### config.mk
export PLATFORM = ihp-sg13g2
export DESIGN_NAME = barrel_shifter_pipe
export DESIGN_NICKNAME = d
export VERILOG_FILES = /design/src/rtl/barrel_shifter_pipe.sv
export SDC_FILE = /design/constraint.sdc
export NUM_CORES = 1
export LEC_CHECK = 0
export BUFFER_PORTS_ARGS = -buffer_cell sg13g2_buf_4
export CORE_MARGIN = 20
export CORE_UTILIZATION = 55
export DETAILED_ROUTE_END_ITERATION = 16
export GPL_TIMING_DRIVEN = 1
export HOLD_SLACK_MARGIN = 0.1
export PLACE_DENSITY_LB_ADDON = 0.15
export SLEW_MARGIN = 0
export SYNTH_ARGS = -nofsm -noshare
export SYNTH_HDL_FRONTEND = slang
export SYNTH_SLANG_ARGS = --single-unit
### constraint.sdc
create_clock -name clk -period 1.2 [get_ports clk]
set_input_delay 0.12 -clock clk [delete_from_list [all_inputs] [get_ports clk]]
set_output_delay 0.12 -clock clk [all_outputs]
set_load 0.01 [all_outputs]
### src/rtl/barrel_shifter_pipe.sv
// Log-depth barrel shifter with one register per mux layer and a global-stall
// ready/valid handshake. Modes: funnel-right, arith-right, logical-left, rotate-right.
module barrel_shifter_pipe #(
  parameter int WIDTH = 16,
  parameter int TAG_W = 4,
  localparam int SHW = $clog2(WIDTH)
) (
  input  logic             clk,
  input  logic             rst_n,
  input  logic             in_valid,
  output logic             in_ready,
  input  logic [WIDTH-1:0] in_data,
  input  logic [WIDTH-1:0] in_fill,
  input  logic [SHW-1:0]   in_amt,
  input  logic [1:0]       in_mode,
  input  logic [TAG_W-1:0] in_tag,
  output logic             out_valid,
  input  logic             out_ready,
  output logic [WIDTH-1:0] out_data,
  output logic [TAG_W-1:0] out_tag
);

  typedef enum logic [1:0] {
    MODE_FUNNEL = 2'b00,
    MODE_ASR    = 2'b01,
    MODE_SHL    = 2'b10,
    MODE_ROR    = 2'b11
  } mode_e;

  // Right-shifting modes are all a funnel of {upper, data}; only the upper word differs.
  function automatic logic [WIDTH-1:0] shift_data(input logic [WIDTH-1:0] d,
                                                  input logic [WIDTH-1:0] f,
                                                  input logic [1:0]       mode,
                                                  input logic             en,
                                                  input int               s);
    logic [2*WIDTH-1:0] cat;
    cat = {f, d};
    case (mode)
      MODE_FUNNEL: cat = {f, d};
      MODE_ASR:    cat = {{WIDTH{d[WIDTH-1]}}, d};
      MODE_ROR:    cat = {d, d};
      default:     cat = {f, d};
    endcase
    if (!en) begin
      shift_data = d;
    end else if (mode == MODE_SHL) begin
      shift_data = d << s;
    end else begin
      shift_data = WIDTH'(cat >> s);
    end
  endfunction

  function automatic logic [WIDTH-1:0] shift_fill(input logic [WIDTH-1:0] f,
                                                  input logic             en,
                                                  input int               s);
    shift_fill = en ? (f >> s) : f;
  endfunction

  logic adv;

  for (genvar j = 0; j < SHW; j++) begin : g_layer
    localparam int S = 1 << j;

    logic [WIDTH-1:0] d_in;
    logic [WIDTH-1:0] f_in;
    logic [SHW-j-1:0] a_in;
    logic [1:0]       m_in;
    logic [TAG_W-1:0] t_in;
    logic             v_in;

    logic [WIDTH-1:0] data_q;
    logic [WIDTH-1:0] data_d;
    logic [TAG_W-1:0] tag_q;
    logic             valid_q;

    if (j == 0) begin : g_src
      assign d_in = in_data;
      assign f_in = in_fill;
      assign a_in = in_amt;
      assign m_in = in_mode;
      assign t_in = in_tag;
      assign v_in = in_valid;
    end else begin : g_src
      assign d_in = g_layer[j-1].data_q;
      assign f_in = g_layer[j-1].g_carry.fill_q;
      assign a_in = g_layer[j-1].g_carry.amt_q;
      assign m_in = g_layer[j-1].g_carry.mode_q;
      assign t_in = g_layer[j-1].tag_q;
      assign v_in = g_layer[j-1].valid_q;
    end

    // a_in[0] is this layer's amount bit; consumed bits are dropped stage by stage.
    assign data_d = shift_data(d_in, f_in, m_in, a_in[0], S);

    always_ff @(posedge clk or negedge rst_n) begin
      if (!rst_n) begin
        data_q  <= '0;
        tag_q   <= '0;
        valid_q <= 1'b0;
      end else if (adv) begin
        data_q  <= data_d;
        tag_q   <= t_in;
        valid_q <= v_in;
      end
    end

    if (j < SHW - 1) begin : g_carry
      logic [WIDTH-1:0] fill_q;
      logic [SHW-j-2:0] amt_q;
      logic [1:0]       mode_q;

      always_ff @(posedge clk or negedge rst_n) begin
        if (!rst_n) begin
          fill_q <= '0;
          amt_q  <= '0;
          mode_q <= '0;
        end else if (adv) begin
          fill_q <= shift_fill(f_in, a_in[0], S);
          amt_q  <= a_in[SHW-j-1:1];
          mode_q <= m_in;
        end
      end
    end
  end

  assign out_valid = g_layer[SHW-1].valid_q;
  assign out_data  = g_layer[SHW-1].data_q;
  assign out_tag   = g_layer[SHW-1].tag_q;

  assign adv      = !out_valid || out_ready;
  assign in_ready = adv;

endmodule

* Word-level counts from Yosys, hierarchy flattened
Cells that the tools add are included.
** Storage, ports and cells
- Bits in registers :: 130
- Input port bits :: 46
- Output and inout bits :: 22
- Logic and storage cells :: 50
** Operators by class
- Equal/unequal tests :: 12
- Mux-type cells :: 15
- Reduce and logical (&&, ||, !) cells :: 2
** Operators by type and width (count)
- 2-to-1 mux 16 bit :: 8
- case mux 24 bit (2 select lines) :: 1
- case mux 20 bit (2 select lines) :: 1
- case mux 18 bit (2 select lines) :: 1
- case mux 17 bit (2 select lines) :: 1
- == test 2 bit, second input constant :: 8
- 2-to-1 mux 14 bit :: 1
- 2-to-1 mux 12 bit :: 1
- == test 2 x 1 -> 1 bit, second input constant :: 4
- 2-to-1 mux 8 bit :: 1
- logical NOT 1 bit :: 1
- logical OR 1 bit :: 1

* Logic depth before layout (Yosys ltp)
Gate-level depths: netlist of the first run.
- Depth after elaboration :: 4
- Mapped depth :: 7
- Gate-level depth less buffers :: 4

* Least setup slack after synthesis of the first run
OpenSTA, ideal clock, no wires.
- Kind :: reg-to-reg
- Start point :: reg g_layer[0].g_carry.mode_q[1]
- End point :: reg g_layer[1].data_q[13]
- Setup time :: 0.122 ns
- Arrival :: 0.808 ns
- Data required time :: 1.078 ns
- Slack :: 0.270 ns
- Cell stages (with the launch flop) :: 8
- Path buffers :: 3
- Period minus slack after synthesis :: 0.930 ns
- Path through :: dfrbpq_1 buf_8 nor2b_2 buf_8 buf_16 mux2_2 a21oi_2 o21ai_1
** On the way
- Word-level cells in the longest chain between the ends :: 3
** RTL lines
- from (decl) :: RTL line 110 : logic [1:0] mode_q;
- from (signal assigned) :: RTL line 120 : mode_q <= m_in;
- == test 2 bit :: RTL line 46 : end else if (mode == MODE_SHL) begin
- 2-to-1 mux 16 bit :: RTL line 46
- 2-to-1 mux 16 bit :: RTL line 44 : if (!en) begin
- to (signal assigned) :: RTL line 101 : data_q <= data_d;
- to (decl) :: RTL line 71 : logic [WIDTH-1:0] data_q;
Every way passes these cells.
A chain may end at the register's enable or synchronous reset.

* Worst setup path after layout of the first run
- Start point :: in in_amt[0]
- End point :: reg g_layer[0].g_carry.fill_q[4]
** On the way
- Word-level cells in the longest chain between the ends :: 1
** RTL lines
- from (decl) :: RTL line 14 : input logic [SHW-1:0] in_amt,
- 2-to-1 mux 14 bit :: RTL line 56 : shift_fill = en ? (f >> s) : f;
- to (signal assigned) :: RTL line 118 : fill_q <= shift_fill(f_in, a_in[0], S);
- to (decl) :: RTL line 108 : logic [WIDTH-1:0] fill_q;
Every way passes these cells.

==> results of run 1 <==
## synthesized netlist by cell type
library cell   instances
a22oi_1               16
nand2_2                1
and2_1                 8
buf_4                  9
a21oi_1               84
nand2b_2               1
mux2_1                52
mux2_2                14
dfrbpq_1             130
inv_1                  9
mux4_1                 7
nand3_1                4
buf_16                 2
nor2b_1               76
inv_4                  1
nor2b_2                2
buf_1                 12
inv_2                  1
a21oi_2               15
nand2b_1              16
buf_8                 10
nand2_1               83
buf_2                 24
dlygate4sd2_1          1
a21o_1                 4
nor2_1                 5
o21ai_1               93
## power by group
| part | internal [mW] | total [mW] | switching (mW) |
|---|---|---|---|
| registers | 8.26 | 9.16 | 0.903 |
| clock network | 3.95 | 5.50 | 1.55 |
| logic | 2.58 | 4.70 | 2.13 |
## registers in the layout (all words and copies together) (netlist names)
name / flops
g_layer.data_q: 48
g_layer.g_carry.fill_q: 34
out_data: 16
g_layer.tag_q: 12
g_layer.g_carry.amt_q: 6
g_layer.g_carry.mode_q: 6
out_tag: 4
g_layer.valid_q: 3
out_valid: 1
## per-layer routing
| layer | global-route usage (%) | routed length [µm] | vias up |
|---|---|---|---|
| Metal5 | 0 | 2 | - |
| Metal1 | - | - | 2917 |
| Metal3 | 12.8 | 9460 | 154 |
| Metal4 | 0.198 | 982 | 2 |
| Metal2 | 21.7 | 11800 | 2476 |
## cell families (layout without fill, tap and decap cells)
kind of cell    count (synthesis)  in the layout  share of synthesized area (%)
compound gates                212            212                           16.5
simple gates                  196            196                           13.2
flops                         130            130                           51.4
mux                            73             73                           12.0
buf+inv                        69            294                           6.81
## cell type report
type,instances,area [µm²]
multi-input cells,481,5170
flip-flops and latches,130,6370
clock buffers,49,1500
clock inverters,2,10.9
inverters,11,78.0
repair buffers,232,2840
fillers,832,5540
## worst register-to-register path, stage delays in order (launching register included)
cell,delay (ps)
dfrbpq_1,220
nor2b_2,180
buf_2,180
mux2_2,200
a21oi_2,80
o21ai_1,60
## repair_timing
action,CTS,global route
setup endpoints to repair,1,4
resized for setup,3,4
hold endpoints to repair,46,1
hold buffers,50,1
## stage by stage
stage / instance area, µm² / setup TNS (ps) / util, % / power, mW / std cells
after global routing: 16000 / -11.6 / 74.3 / 20.3 / 905
after floorplan: 12400 / 0 / - / 12.3 / 680
after global placement: 13600 / 0 / 63.2 / 13.5 / 803
final: 16000 / -5.28 / 74.3 / 19.4 / 905
after detailed placement: 13600 / 0 / 63.2 / 13.7 / 803
after CTS: 15900 / 0 / 74.1 / 19.4 / 904
## how the worst max path moves through the flow
stage,from,endpoint,slack (ps)
floorplan,g_layer[0].g_carry.mode_q[1],g_layer[1].data_q[13],270
global placement,g_layer[0].g_carry.mode_q[0],g_layer[1].data_q[7],200
detailed placement,g_layer[0].g_carry.mode_q[0],g_layer[1].data_q[6],180
CTS,in_amt[0],g_layer[0].g_carry.fill_q[7],20
global route,out_valid,in_ready,-10
finish,in_amt[0],g_layer[0].g_carry.fill_q[4],-5
==> summary.txt, run 1 <==
Clock network
  • TritonCTS clock tree: done
  • Clk buf depth: 3
  • CTS Sinks: 130
  • H-tree levels: 5
  • Clock-pin slew on the worst setup and hold paths: 20 ps
  • Root Buffer: buf_8
  • Num CTS Buffers: 49
  • Clock Latency Late Sink: 370 ps
  • Total setup buffers inserted after CTS: 0

Setup path
  • Crit-path cells: dlygate4sd3_1 -> buf_4 -> buf_1 -> buf_1 -> nor2b_1 -> a21oi_1 -> dlygate4sd3_1 -> o21ai_1
  • Setup CP Type: input port to flip-flop
  • CP Depth: 8
  • Worst setup SP type: input port
  • FF-to-FF setup slack: 170 ps
  • Worst Path Buf+Inv: 5
  • CP delay by family, top: buffers and inverters
  • CP max stage delay: 390 ps
  • Crit-path max FO: 8
  • FF-to-FF Start: g_layer[0].g_carry.mode_q[0]
  • WP data arrival: 1450 ps
  • Slowest CP cell: dlygate4sd3_1
  • Depth of the most critical reg-to-reg path: 5
  • RR Endpoint: g_layer[1].data_q[7]
  • Worst EP required: 1440 ps
  • CP endpoint kind: flip-flop

Layout
  • Commonest non-fill, non-tap cells in the layout: dfrbpq_1 (130), o21ai_1 (93), buf_1 (85)
  • Most common cell after layout, fill and taps aside: dfrbpq_1
  • # diodes: 0
  • Share of layout cells above drive strength 1: 20.0%
  • NumNets Final: 951
  • Synthesis-to-layout area growth: 29.0%

Yosys
  • Register bit total from synthesis: 130
  • Area contributors post-synth: dfrbpq_1 (51%), mux2_1 (7.6%), o21ai_1 (6.8%)
  • Distinct cells, synth: 27
  • Syn Nets: 726
  • Synth Instances: 680
  • Post-Syn Area: 0.0124 mm²
  • Sequential element share of the synthesized area: 51.4%
  • Cell accounting for the most synthesized area: dfrbpq_1
  • Syn_area_per_cell: 18.2 µm²
  • Post-synth top area share: 51.4%
  • Yosys warning total: 1

Power and ir drop
  • Leak pwr: 510 nW
  • Maximum VDD drop: 32.3 mV
  • Power per cell area: 1210 mW/mm²

Detailed routing
  • Vias: 5549
  • Drt wl/cell: 24.6 µm
  • Post-Route WL: 22.3 mm
  • Vias per cell: 6.13
  • Iter 0 DRT Violations: 291
  • ANT nets after route: 0
  • DR DRC count: 0
  • First-pass DRT Iterations: 4

Floorplan
  • I/O pins: 68
  • Die Ht: 190 µm
  • Taps Inserted: 0
  • # rows: 38
  • Initial Util: 57.6%
  • Core area: 0.0215 mm²
  • DIE WIDTH: 190 µm
  • Die area: 0.0361 mm²

Global route
  • Vias in the first global route: 5723
  • Largest net degree at the start of global routing: 17
  • Overflow after GRT: 0
  • Initial antenna violation count: 0
  • First-pass GRT wire length: 36.0 mm
  • Gr usage total: 8.41%

Placement
  • Final GP Congestion: 0.542
  • DP HPWL: 16.2 mm
  • # port buffers: 66
  • Place WS: 181 ps

Timing
  • Tmin final: 1210 ps
  • Slew Limit Headroom: 91.1%
  • Pins Over Slew Limit: 0
  • Max-fanout violation count: 1
  • Fin crit share: 100%
  • Worst setup margin: -5.28 ps
  • Layout Skew: 19.3 ps
  • Worst slew pin tran: 223 ps
  • Minimum hold slack: 167 ps
  • Hold Vio Cnt, Final: 0
  • Fmax: 830 MHz
  • Final setup fails: 1

Worst hold path
  • Worst hold path class: input port to flip-flop
  • Min-Delay Endpoint: g_layer[0].data_q[15]
  • Hold Crit Start: in_fill[0]
  • Hold Path Cell Cnt: 4

Run status
  • Violated checks: fanout limit, setup timing
  • Status: complete, but fails checks

Flow run
  • Max-cap viol count: 0
No activity file was read; power rests on OpenSTA's default activity.
==> inputs of run 2 (changes only) <==
--- a/config.mk
+++ b/config.mk
@@ -11,6 +11,7 @@
 export DETAILED_ROUTE_END_ITERATION = 16
 export GPL_TIMING_DRIVEN = 1
 export HOLD_SLACK_MARGIN = 0.1
+export MAX_ROUTING_LAYER = Metal4
 export PLACE_DENSITY_LB_ADDON = 0.15
 export SLEW_MARGIN = 0
 export SYNTH_ARGS = -nofsm -noshare
==> run 2 against run 1 <==
Hold slack got worse by 9.8 ps. Utilization hardly changed. Critical endpoint unchanged. Count of clock-buffer cells in the layout unchanged. First-iteration DRC count fell by 5.5%. Die area did not move. Flip-flop and latch count unchanged. Final cell count grew 0.33%. Clock power barely moved. The run still ends with fanout limit, setup timing unresolved. Final area barely moved. Register-to-register slack got worse by 30 ps. Clock skew increased by 4.6 ps. Routed wire length up 0.57%.
==> summary.txt, run 2 (synthesis results as in run 1) <==
Setup path
  • Setup CP Type: input port to flip-flop
  • Slowest CP cell: dlygate4sd3_1
  • CP endpoint kind: flip-flop
  • Worst EP required: 1430 ps
  • Worst Path Buf+Inv: 5
  • WP data arrival: 1440 ps
  • Crit-path cells: dlygate4sd3_1 -> buf_4 -> buf_1 -> buf_1 -> nor2b_1 -> a21oi_1 -> dlygate4sd3_1 -> o21ai_1
  • Worst setup SP type: input port
  • Crit-path max FO: 8
  • CP max stage delay: 390 ps
  • CP delay by family, top: buffers and inverters

Timing
  • Fmax: 825 MHz
  • Hold Vio Cnt, Final: 0
  • Pins Over Slew Limit: 0
  • Final setup fails: 1
  • Slew Limit Headroom: 91.1%
  • Worst slew pin tran: 224 ps
  • Max-fanout violation count: 1
  • TNS Setup: -11.8 ps
  • Layout Skew: 23.9 ps
  • Worst setup margin: -11.8 ps
  • Fin crit share: 101%
  • Tmin final: 1210 ps

Clock network
  • CTS Sinks: 130
  • Clock Latency Late Sink: 380 ps
  • Clk buf depth: 3
  • Clock-pin slew on the worst setup and hold paths: 20 ps
  • Num CTS Buffers: 49
  • TritonCTS clock tree: done
  • H-tree levels: 5
  • Root Buffer: buf_8

Global route
  • Vias in the first global route: 5750
  • First-pass GRT wire length: 36.1 mm
  • Initial antenna violation count: 0
  • Overflow after GRT: 0
  • Gr usage total: 11.7%
  • Largest net degree at the start of global routing: 17

Floorplan
  • I/O pins: 68
  • Core area: 0.0215 mm²
  • Die area: 0.0361 mm²
  • DIE WIDTH: 190 µm
  • # rows: 38
  • Initial Util: 57.6%
  • Taps Inserted: 0
  • Die Ht: 190 µm

Layout
  • Synthesis-to-layout area growth: 29.1%
  • NumNets Final: 954
  • Max reg flops: 48
  • # diodes: 0
  • Biggest register: g_layer.data_q
  • Share of layout cells above drive strength 1: 20.0%
  • Commonest non-fill, non-tap cells in the layout: dfrbpq_1 (130), o21ai_1 (93), buf_1 (88)
  • Most common cell after layout, fill and taps aside: dfrbpq_1
  • Final non-filler cell total: 908

Placement
  • # port buffers: 66
  • Dpl cells: 803
  • DP HPWL: 16.2 mm
  • Place WS: 181 ps
  • Final GP Congestion: 0.674

Detailed routing
  • Post-Route WL: 22.4 mm
  • Vias per cell: 6.10
  • First-pass DRT Iterations: 4
  • DR DRC count: 0
  • Vias: 5538
  • Iter 0 DRT Violations: 275
  • ANT nets after route: 0
  • Drt wl/cell: 24.7 µm

Power and ir drop
  • Leak pwr: 509 nW
  • Maximum VDD drop: 32.3 mV
  • Pwr Total: 19.4 mW
  • Power per cell area: 1210 mW/mm²

Flow run
  • Max-cap viol count: 0

Worst hold path
  • Worst hold path class: input port to flip-flop

Run status
  • Status: complete, but fails checks
  • Violated checks: fanout limit, setup timing
==> run 2: where the power goes <==
| part | switching, mW | total [mW] | internal [mW] |
|---|---|---|---|
| clock | 1.55 | 5.50 | 3.95 |
| sequential | 0.901 | 9.16 | 8.26 |
| combinational | 2.14 | 4.72 | 2.58 |
==> run 2: final cells by class <==
class / count / area [µm²]
inverter: 11 / 70.8
clock inverter: 2 / 10.9
sequential: 130 / 6370
clock buffer: 49 / 1500
multi-input combinational: 481 / 5170
timing repair buffer: 235 / 2850
fill: 831 / 5530
==> run 2: worst reg2reg max path, stage delays in order (launching register included) <==
cell	delay, ps
dfrbpq_1	180
nor2b_2	120
buf_8	90
buf_1	80
buf_8	80
buf_4	110
buf_1	140
nand2_1	80
o21ai_1	50
==> run 2: path summary, 6_finish.rpt <==
check / start / end / slack, ps / depth (start not counted)
setup / recovery: in_amt[0] / g_layer[0].g_carry.fill_q[4] / -10 / 8
hold / removal: out_ready / g_layer[1].tag_q[1] / 160 / 5
setup reg to reg: out_valid / g_layer[2].data_q[8] / 140 / 8
hold reg to reg: out_data[7] / out_data[7] / 280 / 2
max in group asynchronous: rst_n / g_layer[1].data_q[15] / 330 / 4
min in group asynchronous: rst_n / g_layer[0].data_q[11] / 450 / 3
==> run 2: routing by layer <==
layer   track usage [%]  up-vias  routed length [µm]
Metal1                -     2926                   -
Metal2             21.8     2475               12100
Metal3             12.7      137                9450
Metal4            0.235        0                 889
Metal5                -        -                   0
==> run 2: through the flow <==
stage	hold slack (ps)	cell area (µm²)	util (%)
after floorplan	217	12400	-
after global placement	271	13600	63.2
after detailed placement	278	13600	63.2
after CTS	158	15900	74.1
after global routing	159	16000	74.3
final	157	16000	74.3
==> run 2: what timing repair did <==
item / CTS / global route
hold endpoints to repair: 46 / 0
setup buffers: 0 / 4
hold buffers: 50 / 0
pin swaps: 0 / 0
endpoints found under the setup margin: 1 / 2
resized for setup: 3 / 3
